[config.mk]
export PLATFORM = asap7
export DESIGN_NAME = store_ctrl
export DESIGN_NICKNAME = d
export VERILOG_FILES = /design/src/rtl/ringbuf_pkg.sv /design/src/rtl/ptr_counter.sv /design/src/rtl/store_ctrl.sv
export SDC_FILE = /design/constraint.sdc
export NUM_CORES = 1
export LEC_CHECK = 0
export BUFFER_PORTS_ARGS = -buffer_cell BUFx2_ASAP7_75t_R
export CAP_MARGIN = 20
export CORE_ASPECT_RATIO = 0.5
export CORE_MARGIN = 1
export CORE_UTILIZATION = 35
export CORNER = TC
export CTS_CLUSTER_DIAMETER = 40
export DETAILED_ROUTE_END_ITERATION = 16
export SYNTH_ARGS = -nofsm -noshare
export SYNTH_HDL_FRONTEND = slang
export SYNTH_SLANG_ARGS = --single-unit
[constraint.sdc]
# times in ps, capacitances in fF
create_clock -name clock -period 629 [get_ports clock]
set_input_delay 31.45 -clock clock [delete_from_list [all_inputs] [get_ports clock]]
set_output_delay 31.45 -clock clock [all_outputs]
set_load 10 [all_outputs]
[src/rtl/ringbuf_pkg.sv]
// Shared constants for the serial ring buffer: sizes and the ramadrs field layout.
package ringbuf_pkg;

    localparam int COUNTER_SIZE = 4;
    localparam int BUFFER_SIZE  = 16;

    // Bit positions inside the packed ramadrs pointer bus
    localparam int RPTR_LSB = 0;
    localparam int WPTR_LSB = COUNTER_SIZE;
    localparam int WRAP_BIT = 2 * COUNTER_SIZE;

endpackage

[src/rtl/ptr_counter.sv]
// Wrapping pointer with a phase bit; the phase toggles each time the pointer
// rolls over from its maximum value back to zero.
module ptr_counter #(
    parameter int width = 4
) (
    input  logic             clock,
    input  logic             reset,
    input  logic             enable,
    output logic [width-1:0] ptr,
    output logic             phase
);

    // Advance {phase, ptr} as one width+1 bit counter so the phase flips on wrap
    always_ff @(posedge clock) begin
        if (reset) begin
            ptr   <= '0;
            phase <= 1'b0;
        end else if (enable) begin
            {phase, ptr} <= {phase, ptr} + 1'b1;
        end
    end

endmodule

[src/rtl/store_ctrl.sv]
// Write-side controller of the serial ring buffer. Stores one serial bit per
// write strobe at wptr, advances rptr on read acknowledge, and publishes the
// storage vector, packed pointers and occupancy/error status.
//
// Handshake: instrobe is a write request that is accepted unless the buffer
// is full with no read in the same cycle; outstrobe acknowledges that the
// reader consumed buffer[rptr] and is honoured only when not empty. Requests
// that are refused set the corresponding sticky error flag.
module store_ctrl
    import ringbuf_pkg::*;
#(
    parameter int counter_size = COUNTER_SIZE,
    parameter int buffer_size  = BUFFER_SIZE
) (
    input  logic                      clock,
    input  logic                      reset,
    input  logic                      txda,
    input  logic                      instrobe,
    input  logic                      outstrobe,
    output logic [buffer_size-1:0]    buffer,
    output logic [2*counter_size:0]   ramadrs,
    output logic [counter_size:0]     count,
    output logic                      full,
    output logic                      empty,
    output logic                      overflow,
    output logic                      underflow
);

    logic [counter_size-1:0] wptr;
    logic [counter_size-1:0] rptr;
    logic                    wphase;
    logic                    rphase;
    logic                    wrap;
    logic                    ptr_equal;
    logic                    do_write;
    logic                    do_read;

    // Status decode from registered pointer state only
    always_comb begin
        wrap      = wphase ^ rphase;
        ptr_equal = (wptr == rptr);
        empty     = ptr_equal && !wrap;
        full      = ptr_equal && wrap;
        count     = {wrap, wptr} - {1'b0, rptr};
    end

    // A read frees the slot a simultaneous write takes, so full only blocks
    // a write when there is no read in the same cycle
    always_comb begin
        do_write = instrobe && (!full || outstrobe);
        do_read  = outstrobe && !empty;
    end

    ptr_counter #(.width(counter_size)) u_wptr (
        .clock  (clock),
        .reset  (reset),
        .enable (do_write),
        .ptr    (wptr),
        .phase  (wphase)
    );

    ptr_counter #(.width(counter_size)) u_rptr (
        .clock  (clock),
        .reset  (reset),
        .enable (do_read),
        .ptr    (rptr),
        .phase  (rphase)
    );

    // Storage register: only the addressed bit changes; reads never clear data
    always_ff @(posedge clock) begin
        if (reset) begin
            buffer <= '0;
        end else if (do_write) begin
            buffer[wptr] <= txda;
        end
    end

    // Sticky error flags, cleared only by reset
    always_ff @(posedge clock) begin
        if (reset) begin
            overflow  <= 1'b0;
            underflow <= 1'b0;
        end else begin
            if (instrobe && full && !outstrobe) overflow  <= 1'b1;
            if (outstrobe && empty)             underflow <= 1'b1;
        end
    end

    // Packed pointer bus consumed by the read-side decode
    always_comb begin
        ramadrs = '0;
        ramadrs[RPTR_LSB +: counter_size] = rptr;
        ramadrs[WPTR_LSB +: counter_size] = wptr;
        ramadrs[WRAP_BIT]                 = wrap;
    end

endmodule
# Word level (Yosys, flattened, before mapping)
# Index checks and enable logic that the tools add are counted.
# word_totals
reg_bits	28
in_bits	5
out_inout_bits	34
# classes
addsub	3
order_cmp	2
n_eq_ne	1
mux	3
n_bitwise	1
n_reduce_logical	13
# ops
operator	count
16-bit bitwise mux	1
5-bit by 1-bit adder with 5-bit output, second input constant	2
1-bit logical AND	8
4-bit by 5-bit less-than comparator with 1-bit output, second input constant	1
5-bit by 4-bit subtractor with 5-bit output	1
1-bit demux with 4-bit select	1
4-bit equality test	1
4-bit by 1-bit greater-or-equal comparator with 1-bit output, second input constant	1
1-bit logical NOT	4
1-bit logical OR	1
1-bit 2-to-1 mux	1
1-bit bitwise XOR	1

# Depth between registers and ports, before layout
# Gate-level depths: netlist (run 1).
# logic_depth
word_depth	5
mapped_depth	8
mapped_depth_nobuf	6

# Modules after synthesis
# From an unflattened synthesis (run 1), not the netlist that was laid out.
# hier_totals
cells_unflattened	199
hier_area_um2	25.107
# by_module_without_submodules
mod	instances	cells_each	area_per_inst_um2	seq_area_each_um2
store_ctrl	1	149	17.671	5.249
ptr_counter	2	25	3.718	1.458

# Least setup slack after synthesis (run 1)
# OpenSTA, ideal clock, no wires.
# synth_timing
path_type	reg2out
startpoint	register u_rptr.ptr[0]
endpoint	output count[1]
t_arrival_ps	366.5
required_ps	597.6
slack_ps	231.1
path_stages_with_launch	4
cell_sequence	DFFHQNx1 -> INVx1 -> AND2x2 -> FAx1
# synth_via
elab_chain_cells	1
# synth_lines
item	line	rtl
from (decl)	ptr_counter.sv:9	output logic [width-1:0] ptr,
from (signal assigned)	ptr_counter.sv:19	{phase, ptr} <= {phase, ptr} + 1'b1;
5-bit by 4-bit subtractor with 5-bit output	store_ctrl.sv:44	count = {wrap, wptr} - {1'b0, rptr};
to (decl)	store_ctrl.sv:22	output logic [counter_size:0] count,
# No other way between the ends.

# Worst setup path in the final report (run 1)
# layout_timing
startpoint	register u_wptr.ptr[0]
endpoint	output count[4]
# layout_via
elab_chain_cells	1
# layout_lines
item	line
from (decl)	ptr_counter.sv:9
from (signal assigned)	ptr_counter.sv:19
5-bit by 4-bit subtractor with 5-bit output	store_ctrl.sv:44
# No other way between the ends.

==> results of run 1 <==
==> per-layer routing <==
layer / up-vias / share of wire, %
M7: - / 0
M6: 0 / 0
M5: 0 / 4.3
M4: 25 / 7.0
M3: 85 / 46
M2: 845 / 42
M1: 649 / -
==> worst min path at each step <==
stage | from | endpoint | slack, ps | cells past startpoint
floorplan | txda | buffer[0]$_SDFFE_PP0P_ | 51 | 1
global placement | overflow$_SDFFE_PP0P_ | overflow$_SDFFE_PP0P_ | 53 | 1
detailed placement | overflow$_SDFFE_PP0P_ | overflow$_SDFFE_PP0P_ | 53 | 1
CTS | reset | overflow$_SDFFE_PP0P_ | 7 | 3
global route | reset | overflow$_SDFFE_PP0P_ | 6 | 3
finish | reset | overflow$_SDFFE_PP0P_ | 7 | 3
==> registers in the layout, indices dropped and copies added, names as in the netlist <==
name / count
buffer: 16
u_rptr.ptr: 4
u_wptr.phase: 1
overflow: 1
u_rptr.phase: 1
u_wptr.ptr: 4
underflow: 1
==> critical path, cell delays in order, from the launching register on <==
cell,delay [ps]
DFFHQNx1_ASAP7_75t_R,82
AND2x2_ASAP7_75t_R,36
FAx1_ASAP7_75t_R,38
MAJx2_ASAP7_75t_R,36
MAJx2_ASAP7_75t_R,24
XNOR2x2_ASAP7_75t_R,34
BUFx2_ASAP7_75t_R,35
==> synthesized netlist by cell type, drive strengths merged <==
library cell and number:
OA21 7, INV 33, OAI21 2, FA 2, NAND2 16, AND3 6, AOI21 4, XOR2 6
OA211 20, OR5 2, AND4 3, MAJ 2, AND5 1, AO21 13, NOR2 5, OR2 1
BUF 14, XNOR2 5, AND2 12, OR3 1, DFFHQN 28, NOR3 1
==> logic make-up after synthesis <==
logic type	count (synthesis)
fa+ha+maj	4
xor+xnor	11
simple gates	48
buf+inv	47
compound gates	46
flops	28
==> metrics by stage <==
stage / std cells / hold slack, ps / cell area [sq um] / utilization (%) / setup WS (ps)
6_report: 253 / 7.18 / 25.8 / 42.1 / 256
5_1_grt: 253 / 6.11 / 25.8 / 42.1 / 244
4_1_cts: 253 / 6.68 / 25.8 / 42.1 / 253
3_5_place_dp: 248 / 53.5 / 25.3 / 41.3 / 299
3_3_place_gp: 248 / 53.4 / 25.3 / 41.3 / 303
2_1_floorplan: 184 / 50.8 / 22.7 / - / 231
==> area by class of cell <==
cell class / instances / area, sq um
Fill cell: 333 / 35.5
Multi-Input combinational cell: 109 / 11.7
Sequential cell: 28 / 8.16
Timing Repair Buffer: 39 / 2.84
Inverter: 33 / 1.44
Tap cell: 40 / 1.17
Clock buffer: 4 / 0.423
==> power groups by stage <==
stage	combinational, W	clock [W]	sequential, W
global placement	0.0000359	0	0.0000582
detailed placement	0.0000360	0	0.0000582
global route	0.0000371	0.0000293	0.0000560
finish	0.0000359	0.0000276	0.0000558
floorplan	0.0000313	0	0.0000577
CTS	0.0000362	0.0000281	0.0000559
==> what timing repair did <==
item / 4_1_cts / 5_1_grt
setup buffers: 0 / 0
hold buffers: 1 / 0
endpoints found under the setup margin: 0 / 0
endpoints found under the hold margin: 2 / 0
==> metrics.md, run 1 <==
| Metric | Value |
|---|---|
| Slew HR | 55.3% |
| Global-route wire length before repair | 696 um |
| RSZ-0062 raised after global routing | no |
| Share of power burned in the clock network | 23.2% |
| Leading cell types in the layout, fill and taps excluded | BUFx2_ASAP7_75t_R (39), INVx1_ASAP7_75t_R (33), DFFHQNx1_ASAP7_75t_R (28), OA211x2_ASAP7_75t_R (20), NAND2x1_ASAP7_75t_R (16) |
| Endpoint of the lowest-slack register-to-register path | buffer[5]$_SDFFE_PP0P_ |
| Beginning of the worst register-to-register path | u_wptr.ptr[1]$_SDFFE_PP0P_ |
| Via count of the first global-routing pass | 1543 |
| Final setup violating endpoints | 0 |
| Count of unique library cells instantiated by Yosys | 24 |
| Top cell type's share of synthesized area | 36.0% |
| Gate Count Post-Synth | 184 |
| Cts bufs inserted | 3 |
| Post-route DRC | 0 |
| Width of the die | 13.4 um |
| Worst clock skew on the final layout | 3.09 ps |
| Post-Synthesis Mean Instance Area | 0.123 sq um |
| Most common cell after layout, fill and taps aside | BUFx2_ASAP7_75t_R |
| Startpoint-to-endpoint class of the critical path | reg2out |
| GR peak layer | M2 |
| Part of the total power dissipated in sequential elements | 46.8% |
| Fraction of final layout cells with drive strength greater than 1 | 45.1% |
| NumNets Final | 221 |
| WL final | 417 um |
| CP Data Arrival Time | 342 ps |
| Drt first pass iters | 2 |
| P_int | 0.0000772 W |
| Post-synthesis share of cell area spent on full adders, half adders and majority gates | 2.96% |
| Overall via count from detail_route | 1604 |
| Routability congestion estimate | 0.510 |
| Die extent in y | 7.69 um |
| Depth of the worst register-to-register path | 5 |
| DP HPWL | 321 um |
| Total Die Area | 103 sq um |
| Final critical delay including setup and external delays | 373 ps |
| Routed length on M4 | 29 um |
| XOR/XNOR share of the synthesized area | 7.78% |
| CP max FO | 8 |
| Worst-Skew Late Latency | 56 ps |
| Count of max-cap constraint violations | 0 |
| Count of buffers from port buffering | 38 |
| M2 routing resource usage after global routing | 11.3% |
| Number of pins with negative max-slew slack in the final report | 0 |
| Number of nets with antenna violations after detailed routing | 0 |
| Largest area contributor in the netlist | DFFHQNx1_ASAP7_75t_R |
| Routed wire length on M3 | 191 um |
| Fraction of the mapped netlist area in compound gates | 21.5% |
| Overall global routing resource usage | 5.26% |
| Endpoint of the worst setup timing path | count[4] |
| Number of top-level pins | 39 |
| Simple logic cell fraction of the synthesized area | 19.4% |
| Rows | 20 |
| Number of hold-slack violations in the final timing report | 0 |
| FF+latch count, synth | 28 |
| Total core area | 61.2 sq um |
| Grt M4 use | 2.14% |
| Main combinational cell family by area after synthesis | compound AO/OA/AOI/OAI gates |
| CTS H-Tree Depth | 1 |
| Wire length per cell | 1.65 um |
| Layout Area Growth over Synthesis | 13.6% |
| Worst Hold Class | in2reg |
| Run status | finished clean |
| Yosys synthesis warning count | 1 |
| Power density of the placed cells | 4630 nW/um^2 |
| Share of the yosys chip area belonging to registers | 36.0% |
| Clock buffer depth | 2 |
| Top cells by area, synth | DFFHQNx1_ASAP7_75t_R (36%), OA211x2_ASAP7_75t_R (10%), INVx1_ASAP7_75t_R (6.4%) |
| Required time of the worst setup path | 598 ps |
| Wire length the detailed router placed on M2 | 177 um |
| Final worst-path cycle share | 59.3% |
| Clk sinks | 28 |
| Origin of the worst setup path | u_wptr.ptr[0]$_SDFFE_PP0P_ |
| Maximum clock rate | 2680 MHz |
| Global-route M3 utilization | 10.2% |
| Type of destination of the critical path | output pin |
| CTS Root Cell | BUFx4_ASAP7_75t_R |
| Pin count of the biggest net entering global routing | 25 |
| Inserted Diodes | 0 |
| Reg2Reg Setup Slack | 294 ps |
| Global route total overflow | 0 |
| Cell Area, Synth | 22.7 sq um |
| Syn Nets | 191 |
| Starting density of the core | 37.0% |
| Worst Setup Start Kind | flop |
| Cells resized by post-CTS repair | 0 |
| Initial DRC count | 52 |
| Switching power share of the total | 35.3% |
| Total negative slack for setup checks | 0 ps |
| Net Sw Power | 0.0000422 W |
| CTS tree | done |
| Leakage component of the power | 25.6 nW |
| Post-layout power | 0.000119 W |
| Combinational Power Share | 30.1% |
| Clock slew at reported path FFs | 29 ps |
| Vias per cell | 6.34 |
| Transition at the pin with the smallest max-transition slack | 143 ps |
| Peak supply drop | 1.22 mV |
Note: power is estimated with default switching activity, not from simulation.
==> run 2, diff against run 1 <==
--- a/config.mk
+++ b/config.mk
@@ -5,6 +5,7 @@
 export SDC_FILE = /design/constraint.sdc
 export NUM_CORES = 1
 export LEC_CHECK = 0
+export ABC_AREA = 1
 export BUFFER_PORTS_ARGS = -buffer_cell BUFx2_ASAP7_75t_R
 export CAP_MARGIN = 20
 export CORE_ASPECT_RATIO = 0.5
==> constraint.sdc (replaced) <==
# times in ps, capacitances in fF
create_clock -name clock -period 324 [get_ports clock]
set_input_delay 16.2 -clock clock [delete_from_list [all_inputs] [get_ports clock]]
set_output_delay 16.2 -clock clock [all_outputs]
set_load 10 [all_outputs]
==> run 2 against run 1 <==
Register-to-register slack got worse by 250 ps. Routed wire length grew 19%. Total power rose by 120%. Non-clock buffer count increased by 11. Highest routed layer unchanged.
==> metrics.md, run 2 <==
| Metric | Value |
|---|---|
| CP Data Arrival Time | 302 ps (-39 ps) |
| Final critical delay including setup and external delays | 319 ps |
| Gate Count Post-Synth | 226 (+23%) |
| Depth of the worst register-to-register path | 7 (+2) |
| Main combinational cell family by area after synthesis | simple AND/OR/NAND/NOR gates |
| Cts bufs inserted | 3 (unchanged) |
| Post-synthesis share of cell area spent on full adders, half adders and majority gates | 1.46% (-1.5 points) |
| Share of the yosys chip area belonging to registers | 29.2% (-6.8 points) |
| Overall via count from detail_route | 1910 (+19%) |
| Combinational Power Share | 38.9% (+8.8 points) |
| Synth async-reset ratio | 0% (unchanged) |
| Vias per cell | 6.18 (-2.5%) |
| Peak supply drop | 3.05 mV (+150%) |
| Count of placed standard cells in the final layout, fillers left out | 309 (+22%) |
| WL final | 497 um (+19%) |
| Routability congestion estimate | 0.524 (+2.8%) |
| Global route total overflow | 0 (unchanged) |
| Final setup violating endpoints | 0 (unchanged) |
| Count of max-cap constraint violations | 0 (unchanged) |
| Pre-CTS setup slack | 37.4 ps (-261 ps) |
| P_int | 0.000158 W (+100%) |
| Fraction of final layout cells with drive strength greater than 1 | 32.7% (-12 points) |
| Post-layout power | 0.000264 W (+120%) |
| Overall global routing resource usage | 5.22% (-0.034 points) |
| XOR/XNOR share of the synthesized area | 8.60% (+0.82 points) |
| Top-count cell post-synth | INVx1_ASAP7_75t_R |
| Yosys synthesis warning count | 1 (unchanged) |
| Regs by FF count | buffer x16, u_rptr.ptr x4, u_wptr.ptr x4 |
| Cells traversed along the worst timing path | INVx5 -> NOR2x2 -> FAx1 -> AO21x1 -> OA21x2 -> XOR2x2 -> BUFx6f |
| Cell Area, Synth | 28.0 sq um (+23%) |
| Worst clock skew on the final layout | 5.27 ps (+2.18 ps) |
| Number of hold-slack violations in the final timing report | 0 (unchanged) |
| Number of top-level pins | 39 (unchanged) |
| CTS H-Tree Depth | 1 (unchanged) |
| Top cell type's share of synthesized area | 29.2% (-6.8 points) |
| Post-Synthesis Mean Instance Area | 0.124 sq um (+0.42%) |
| Slowest cell on the critical path | DFFHQNx2_ASAP7_75t_R |
| DP HPWL | 393 um (+22%) |
| Rows | 23 (+15%) |
| Share of power burned in the clock network | 19.4% (-3.8 points) |
| CP Buf/Inv Count | 2 (+1) |
| Path length in cells of the critical path | 7 (+1) |
| Post-route DRC | 0 (unchanged) |
| Most frequent cells after synthesis | INVx1_ASAP7_75t_R (46), DFFHQNx1_ASAP7_75t_R (28), AOI21x1_ASAP7_75t_R (27) |
| Required time of the worst setup path | 308 ps (-290 ps) |
| FF+latch count, synth | 28 (unchanged) |
| RSZ-0062 raised after global routing | yes |
| Width of the die | 14.6 um (+9.4%) |
| Simple logic cell fraction of the synthesized area | 24.7% (+5.2 points) |
| Maximum clock rate | 3140 MHz |
| Max reg flops | 16 (unchanged) |
| CTS Root Cell | BUFx4_ASAP7_75t_R |
| Wire length per cell | 1.61 um (-2.4%) |
| Count of buffers from port buffering | 38 (unchanged) |
| Power density of the placed cells | 8190 nW/um^2 (+77%) |
| Transition at the pin with the smallest max-transition slack | 171 ps (+28.2 ps) |
| Starting density of the core | 35.8% (-1.2 points) |
| Clock slew at reported path FFs | 29 ps (about the same) |
| Total Die Area | 122 sq um (+18%) |
| Reg2Reg Setup Slack | 39 ps (-254 ps) |
| GR peak layer | M2 |
| Syn Nets | 233 (+22%) |
| Max incr delay on CP | 73 ps (-9 ps) |
| Type of destination of the critical path | output pin |
| Count of placed standard cells including taps | 300 (+21%) |
| Most common flop cell mapped by yosys | DFFHQNx1_ASAP7_75t_R |
| Part of the total power dissipated in sequential elements | 41.7% (-5.1 points) |
| Routed wire length on M3 | 227 um (+19%) |
| Fraction of the mapped netlist area in compound gates | 22.6% (+1.1 points) |
| Routed length on M4 | 35 um (+21%) |
| Switching power share of the total | 40.2% (+4.8 points) |
| Worst Setup Start Kind | flop |
| Inserted Diodes | 0 (unchanged) |
| Wire length the detailed router placed on M2 | 208 um (+18%) |
| Initial DRC count | 40 (-23%) |
| M2 routing resource usage after global routing | 11.8% (+0.53 points) |
| Startpoint-to-endpoint class of the critical path | reg2out |
| Clock buffer depth | 2 (unchanged) |
| Count of unique library cells instantiated by Yosys | 24 (unchanged) |
| Smallest setup slack after layout | 5.33 ps (-251 ps) |
| Worst Hold Class | in2reg |
| Drt first pass iters | 2 (unchanged) |
| Worst-Skew Late Latency | 58 ps (+2 ps) |
| Leakage component of the power | 29.9 nW (+17%) |
| Top cells by area, synth | DFFHQNx1_ASAP7_75t_R (29%), AOI21x1_ASAP7_75t_R (11%), NAND3x1_ASAP7_75t_R (9.7%) |
| CP max FO | 3 (-5) |
| Via count of the first global-routing pass | 1827 (+18%) |
| Total core area | 78.1 sq um (+28%) |
| Layout Area Growth over Synthesis | 15.4% |
| Number of nets with antenna violations after detailed routing | 0 (unchanged) |
| Largest reg by FF count | buffer |
| Number of stages on the worst hold path | 4 (+1) |
| NumNets Final | 271 (+23%) |
| Clk sinks | 28 (unchanged) |
| Pin count of the biggest net entering global routing | 29 (+16%) |
| Number of pins with negative max-slew slack in the final report | 0 (unchanged) |
| Grt M4 use | 1.90% (-0.23 points) |
| Family with the most delay on the worst path | flip-flops |
| Most common cell after layout, fill and taps aside | INVx1_ASAP7_75t_R |
| Worst hold-check slack | 6.02 ps (-1.16 ps) |
| Largest area contributor in the netlist | DFFHQNx1_ASAP7_75t_R |
| Leading cell types in the layout, fill and taps excluded | INVx1_ASAP7_75t_R (44), BUFx2_ASAP7_75t_R (36), AOI21x1_ASAP7_75t_R (27), DFFHQNx1_ASAP7_75t_R (25), OAI21x1_ASAP7_75t_R (19) |
| Global-route M3 utilization | 10.1% (-0.16 points) |
| Final worst-path cycle share | 98.4% |
| Run status | finished clean |
| CTS tree | done |
| Net Sw Power | 0.000106 W (+150%) |
| Global-route wire length before repair | 832 um (+20%) |
| Slew HR | 46.5% (-8.8 points) |
| Die extent in y | 8.32 um (+8.2%) |
## run 2: tightest hold or removal path: stages
cell	delay (ps)
BUFx2_ASAP7_75t_R	15
BUFx2_ASAP7_75t_R	22
NAND2x1_ASAP7_75t_R	15
AOI21x1_ASAP7_75t_R	10
## run 2: cell families (layout without fill, tap and decap cells)
group	after synthesis	after routing
compound gates	56	56
simple gates	61	61
flops	28	28
buf+inv	64	101
xor+xnor	15	15
fa+ha+maj	2	2
## run 2: final timing paths
check | startpoint | endpoint
worst max-delay path | u_wptr.ptr[0]$_SDFFE_PP0P_ | count[4]
worst max register to register | u_wptr.ptr[0]$_SDFFE_PP0P_ | u_rptr.ptr[0]$_SDFFE_PP0P_
worst min-delay path | outstrobe | underflow$_SDFFE_PP0P_
worst min register to register | overflow$_SDFFE_PP0P_ | overflow$_SDFFE_PP0P_
## run 2: power groups by stage
stage | clock network, W | logic [W] | registers [W]
2_1_floorplan | 0 | 0.0000886 | 0.000113
3_3_place_gp | 0 | 0.0000947 | 0.000115
3_5_place_dp | 0 | 0.0000952 | 0.000116
4_1_cts | 0.0000519 | 0.0000986 | 0.000110
5_1_grt | 0.0000546 | 0.000106 | 0.000110
6_report | 0.0000513 | 0.000103 | 0.000110
## run 2: final cells by class
cell class | instances | area, sq um
flip-flops and latches | 28 | 8.21
clock inverters | 1 | 0.0729
multi-input cells | 134 | 16.1
well taps | 46 | 1.34
clock buffers | 3 | 0.306
repair buffers | 50 | 4.08
fillers | 408 | 45.9
inverters | 47 | 2.16
## run 2: through the flow
stage | cell area [sq um] | utilization (%) | setup TNS, ps
2_1_floorplan | 28.1 | - | -16.3
3_3_place_gp | 31.1 | 39.9 | 0
3_5_place_dp | 31.1 | 39.9 | 0
4_1_cts | 31.9 | 40.8 | 0
5_1_grt | 32.3 | 41.3 | -4.28
6_report | 32.3 | 41.3 | 0
## run 2: layer usage
metal	vias to the layer above	part of all wire (%)
M1	776	-
M2	1033	42
M3	74	46
M4	27	7.0
M5	0	5.2
M6	0	0
M7	-	0
## run 2: repair_timing
item | CTS | global route
hold buffers | 2 | 0
endpoints found under the setup margin | 3 | 4
resized for setup | 2 | 12
pin swaps | 1 | 4
endpoints found under the hold margin | 3 | 0
setup buffers | 2 | 1
==> run 3, diff against run 2 <==
--- a/config.mk
+++ b/config.mk
@@ -14,6 +14,9 @@
 export CORNER = TC
 export CTS_CLUSTER_DIAMETER = 40
 export DETAILED_ROUTE_END_ITERATION = 16
+export SKIP_LAST_GASP = 1
 export SYNTH_ARGS = -nofsm -noshare
 export SYNTH_HDL_FRONTEND = slang
+export SYNTH_HIERARCHICAL = 1
+export SYNTH_MINIMUM_KEEP_SIZE = 0
 export SYNTH_SLANG_ARGS = --single-unit
==> run 3 against run 2 <==
Clock skew down 2.4 ps. Die area up 0.46%. Routed wire length up 1.4%. Sequential share of layout area down 0.84 points. Design area up 3.0%. Combinational power down 6%. Clock power up 2%. Cell count up 4.2%. Count of clock-buffer cells in the layout unchanged. Non-clock buffer count up 1. Critical endpoint unchanged.
==> metrics.md, run 3 <==
| Metric | Value |
|---|---|
| Run status | finished clean |
| Clock slew at reported path FFs | 31 ps (+2 ps) |
| Width of the die | 14.7 um (+0.25%) |
| Worst clock skew on the final layout | 2.90 ps (-2.37 ps) |
| Max reg flops | 16 (unchanged) |
| Largest area contributor in the netlist | DFFHQNx1_ASAP7_75t_R |
| Count of unique library cells instantiated by Yosys | 26 (+8.3%) |
| Inserted Diodes | 0 (unchanged) |
| Largest reg by FF count | buffer |
| Die extent in y | 8.34 um (+0.22%) |
| Share of the yosys chip area belonging to registers | 29.0% (-0.17 points) |
| Peak supply drop | 3.04 mV (about the same) |
| Worst Hold Class | in2reg |
| Routed wire length on M3 | 240 um (+5.7%) |
| Count of max-cap constraint violations | 0 (unchanged) |
| Total Die Area | 122 sq um (+0.46%) |
| NumNets Final | 284 (+4.8%) |
| CTS H-Tree Depth | 1 (unchanged) |
| Min-Delay Endpoint | buffer[7]$_SDFFE_PP0P_ |
| Final critical delay including setup and external delays | 313 ps (-5.75 ps) |
| Hold Crit Start | reset |
| CP Buf/Inv Count | 4 (+2) |
| Pre-CTS setup slack | 20.7 ps (-16.7 ps) |
| FF+latch count, synth | 28 (unchanged) |
| Synth async-reset ratio | 0% (unchanged) |
| Fill count | 430 (+5.4%) |
| Worst-Skew Late Latency | 56 ps (about the same) |
| Leakage component of the power | 31.6 nW (+5.6%) |
| Max incr delay on CP | 68 ps (-5 ps) |
| Power density of the placed cells | 7730 nW/um^2 (-5.6%) |
| Main combinational cell family by area after synthesis | simple AND/OR/NAND/NOR gates |
| Via count of the first global-routing pass | 1843 (+0.88%) |
| CP Data Arrival Time | 297 ps (-6 ps) |
| Cell Area, Synth | 28.1 sq um (+0.58%) |
| Leading cell types in the layout, fill and taps excluded | INVx1_ASAP7_75t_R (50), BUFx2_ASAP7_75t_R (37), DFFHQNx1_ASAP7_75t_R (27), OAI21x1_ASAP7_75t_R (21), AOI21x1_ASAP7_75t_R (19) |
| Cts bufs inserted | 3 (unchanged) |
| Total core area | 78.5 sq um (+0.43%) |
| Transition at the pin with the smallest max-transition slack | 124 ps (-47.0 ps) |
| Number of nets with antenna violations after detailed routing | 0 (unchanged) |
| Endpoint of the lowest-slack register-to-register path | u_wptr/ptr[3]$_SDFFE_PP0P_ |
| Top cells by area, synth | DFFHQNx1_ASAP7_75t_R (29%), NAND3x1_ASAP7_75t_R (9.1%), INVx1_ASAP7_75t_R (9.0%) |
| Type of destination of the critical path | output pin |
| Switching power share of the total | 40.0% (-0.21 points) |
| Pin count of the biggest net entering global routing | 20 (-31%) |
| Maximum clock rate | 3200 MHz (+1.8%) |
| Simple logic cell fraction of the synthesized area | 32.3% (+7.7 points) |
| Global route total overflow | 0 (unchanged) |
| Number of stages on the worst hold path | 2 (-2) |
| RSZ-0062 raised after global routing | no |
| Top-count cell post-synth | INVx1_ASAP7_75t_R |
| Fraction of final layout cells with drive strength greater than 1 | 41.7% (+9.0 points) |
| Most common flop cell mapped by yosys | DFFHQNx1_ASAP7_75t_R |
| Combinational Power Share | 37.7% (-1.2 points) |
| Count of buffers from port buffering | 38 (unchanged) |
| Wire length the detailed router placed on M2 | 210 um (+0.96%) |
| Smallest setup slack after layout | 11.1 ps (+5.75 ps) |
| Final worst-path cycle share | 96.6% (-1.8 points) |
| DP HPWL | 403 um (+2.6%) |
| Most common cell after layout, fill and taps aside | INVx1_ASAP7_75t_R |
| Post-layout power | 0.000257 W (-2.8%) |
| Post-route DRC | 0 (unchanged) |
| XOR/XNOR share of the synthesized area | 4.10% (-4.5 points) |
| Routability congestion estimate | 0.499 (-4.8%) |
| Net Sw Power | 0.000103 W (-3.3%) |
| Count of placed standard cells including taps | 311 (+3.7%) |
| Gate Count Post-Synth | 230 (+1.8%) |
| Yosys synthesis warning count | 34 (+33) |
| Post-Synthesis Mean Instance Area | 0.122 sq um (-1.2%) |
| Reg2Reg Setup Slack | 14 ps (-26 ps) |
| Beginning of the worst register-to-register path | u_wptr/ptr[0]$_SDFFE_PP0P_ |
| Cells traversed along the worst timing path | INVx4 -> INVx3 -> AND2x4 -> FAx1 -> INVx1 -> OA21x2 -> XOR2x2 -> BUFx6f |
| Top cell type's share of synthesized area | 29.0% (-0.17 points) |
| Fraction of the mapped netlist area in compound gates | 19.1% (-3.6 points) |
| WL final | 504 um (+1.4%) |
| Footprint of the multi-input gates | 16.3 sq um (+1.4%) |
| Most frequent cells after synthesis | INVx1_ASAP7_75t_R (58), DFFHQNx1_ASAP7_75t_R (28), OAI21x1_ASAP7_75t_R (21) |
| Count of placed standard cells in the final layout, fillers left out | 322 (+4.2%) |
| Global-route wire length before repair | 841 um (+1.1%) |
| Share of power burned in the clock network | 20.4% (+1.0 points) |
| Post-synthesis share of cell area spent on full adders, half adders and majority gates | 1.92% (+0.46 points) |
| CTS Root Cell | BUFx4_ASAP7_75t_R |
| Slowest cell on the critical path | DFFHQNx1_ASAP7_75t_R |
| Number of hold-slack violations in the final timing report | 0 (unchanged) |
| Family with the most delay on the worst path | flip-flops |
| Syn Nets | 237 (+1.7%) |
| Drt first pass iters | 2 (unchanged) |
| Worst Setup Start Kind | flop |
| Overall via count from detail_route | 1814 (-5.0%) |
| Clk sinks | 28 (unchanged) |
| Worst hold-check slack | 6.50 ps (+0.481 ps) |
| Startpoint-to-endpoint class of the critical path | reg2out |
| Wire length per cell | 1.57 um (-2.7%) |
| Number of top-level pins | 39 (unchanged) |
| Starting density of the core | 35.8% (+0.052 points) |
| Initial DRC count | 14 (-65%) |
| FF+latch area | 8.18 sq um (-0.36%) |
| P_int | 0.000154 W (-2.4%) |
| Required time of the worst setup path | 308 ps (about the same) |
| Clock buffer depth | 2 (unchanged) |
| Final setup violating endpoints | 0 (unchanged) |
| Part of the total power dissipated in sequential elements | 41.9% (+0.2 points) |
| Depth of the worst register-to-register path | 10 (+3) |
| Routed length on M4 | 29 um (-17%) |
| Rows | 23 (unchanged) |
| CP max FO | 2 (-1) |
| Slew HR | 61.2% (+15 points) |
| Vias per cell | 5.63 (-8.9%) |
| CTS tree | done |
| Layout Area Growth over Synthesis | 18.2% |
| Overall global routing resource usage | 5.43% (+0.21 points) |
| Regs by FF count | buffer x16, u_rptr/ptr x4, u_wptr/ptr x4 |
| Number of pins with negative max-slew slack in the final report | 0 (unchanged) |
-- run 3: cell types whose count changed in the layout (fill, tap and decap cells not counted), sizes merged, moves of 2 or more --
cell,delta
AO21,-5
AOI21,-8
AND3,-15
XOR2,-9
NAND2,+7
INV,+14
OAI21,+2
AND2,+18
OA21,+3
NOR2,+5
-- run 3: layout make-up --
type | instances | share of cell area (%)
Multi-Input combinational cell | 132 | 49.1
Clock buffer | 3 | 0.921
Inverter | 61 | 8.95
Tap cell | 46 | 4.04
Sequential cell | 28 | 24.6
Clock inverter | 1 | 0.219
Timing Repair Buffer | 51 | 12.1
-- run 3: cell families (layout without fill, tap and decap cells) --
kind of cell               after synthesis  count (layout)
DFF                                     28              28
xor gates and xnor gates                 7               7
buffers and inverters                   70             116
adders and majority gates                3               3
AOI/OAI and AO/OA                       47              47
and+or+nand+nor                         75              75
-- run 3: repair_timing --
action | in CTS | in global routing
setup buffers | 3 | 2
hold buffers | 1 | 1
setup endpoints to repair | 3 | 19
pin swaps | 2 | 3
gates resized for setup | 2 | 3
hold endpoints to repair | 1 | 1
-- run 3: power by group through the flow --
stage | Clock, W | Sequential [W] | Combinational, W
after global routing | 0.0000561 | 0.000108 | 0.000100
after floorplan | 0 | 0.000113 | 0.0000780
final | 0.0000525 | 0.000108 | 0.0000968
after detailed placement | 0 | 0.000113 | 0.0000923
after global placement | 0 | 0.000113 | 0.0000920
after CTS | 0.0000530 | 0.000108 | 0.0000956
-- run 3: worst max-delay path by stage --
stage                                from                       to  slack [ps]  cells past startpoint
6_report       u_wptr/ptr[0]$_SDFFE_PP0P_                 count[4]          11                      8
5_1_grt        u_wptr/ptr[0]$_SDFFE_PP0P_                 count[2]         0.3                      7
4_1_cts        u_wptr/ptr[0]$_SDFFE_PP0P_                 count[4]           2                      8
3_5_place_dp   u_wptr/ptr[3]$_SDFFE_PP0P_  buffer[11]$_SDFFE_PP0P_          21                      8
3_3_place_gp   u_wptr/ptr[0]$_SDFFE_PP0P_  buffer[14]$_SDFFE_PP0P_          24                      8
2_1_floorplan  u_wptr/ptr[0]$_SDFFE_PP0P_                 count[1]         -36                      4
-- run 3: per-layer routing --
metal	part of all wire, %	track usage [%]
M7	0	0
M6	0	0
M5	4.8	1.36
M4	5.8	2.02
M3	48	11.2
M2	42	11.7
-- run 3: stage by stage --
step | instance area [sq um] | setup TNS, ps | util, %
5_1_grt | 33.2 | 0 | 42.4
6_report | 33.2 | 0 | 42.4
3_5_place_dp | 32.2 | 0 | 41.0
4_1_cts | 32.9 | 0 | 42.0
2_1_floorplan | 28.5 | -128 | -
3_3_place_gp | 32.2 | 0 | 41.0
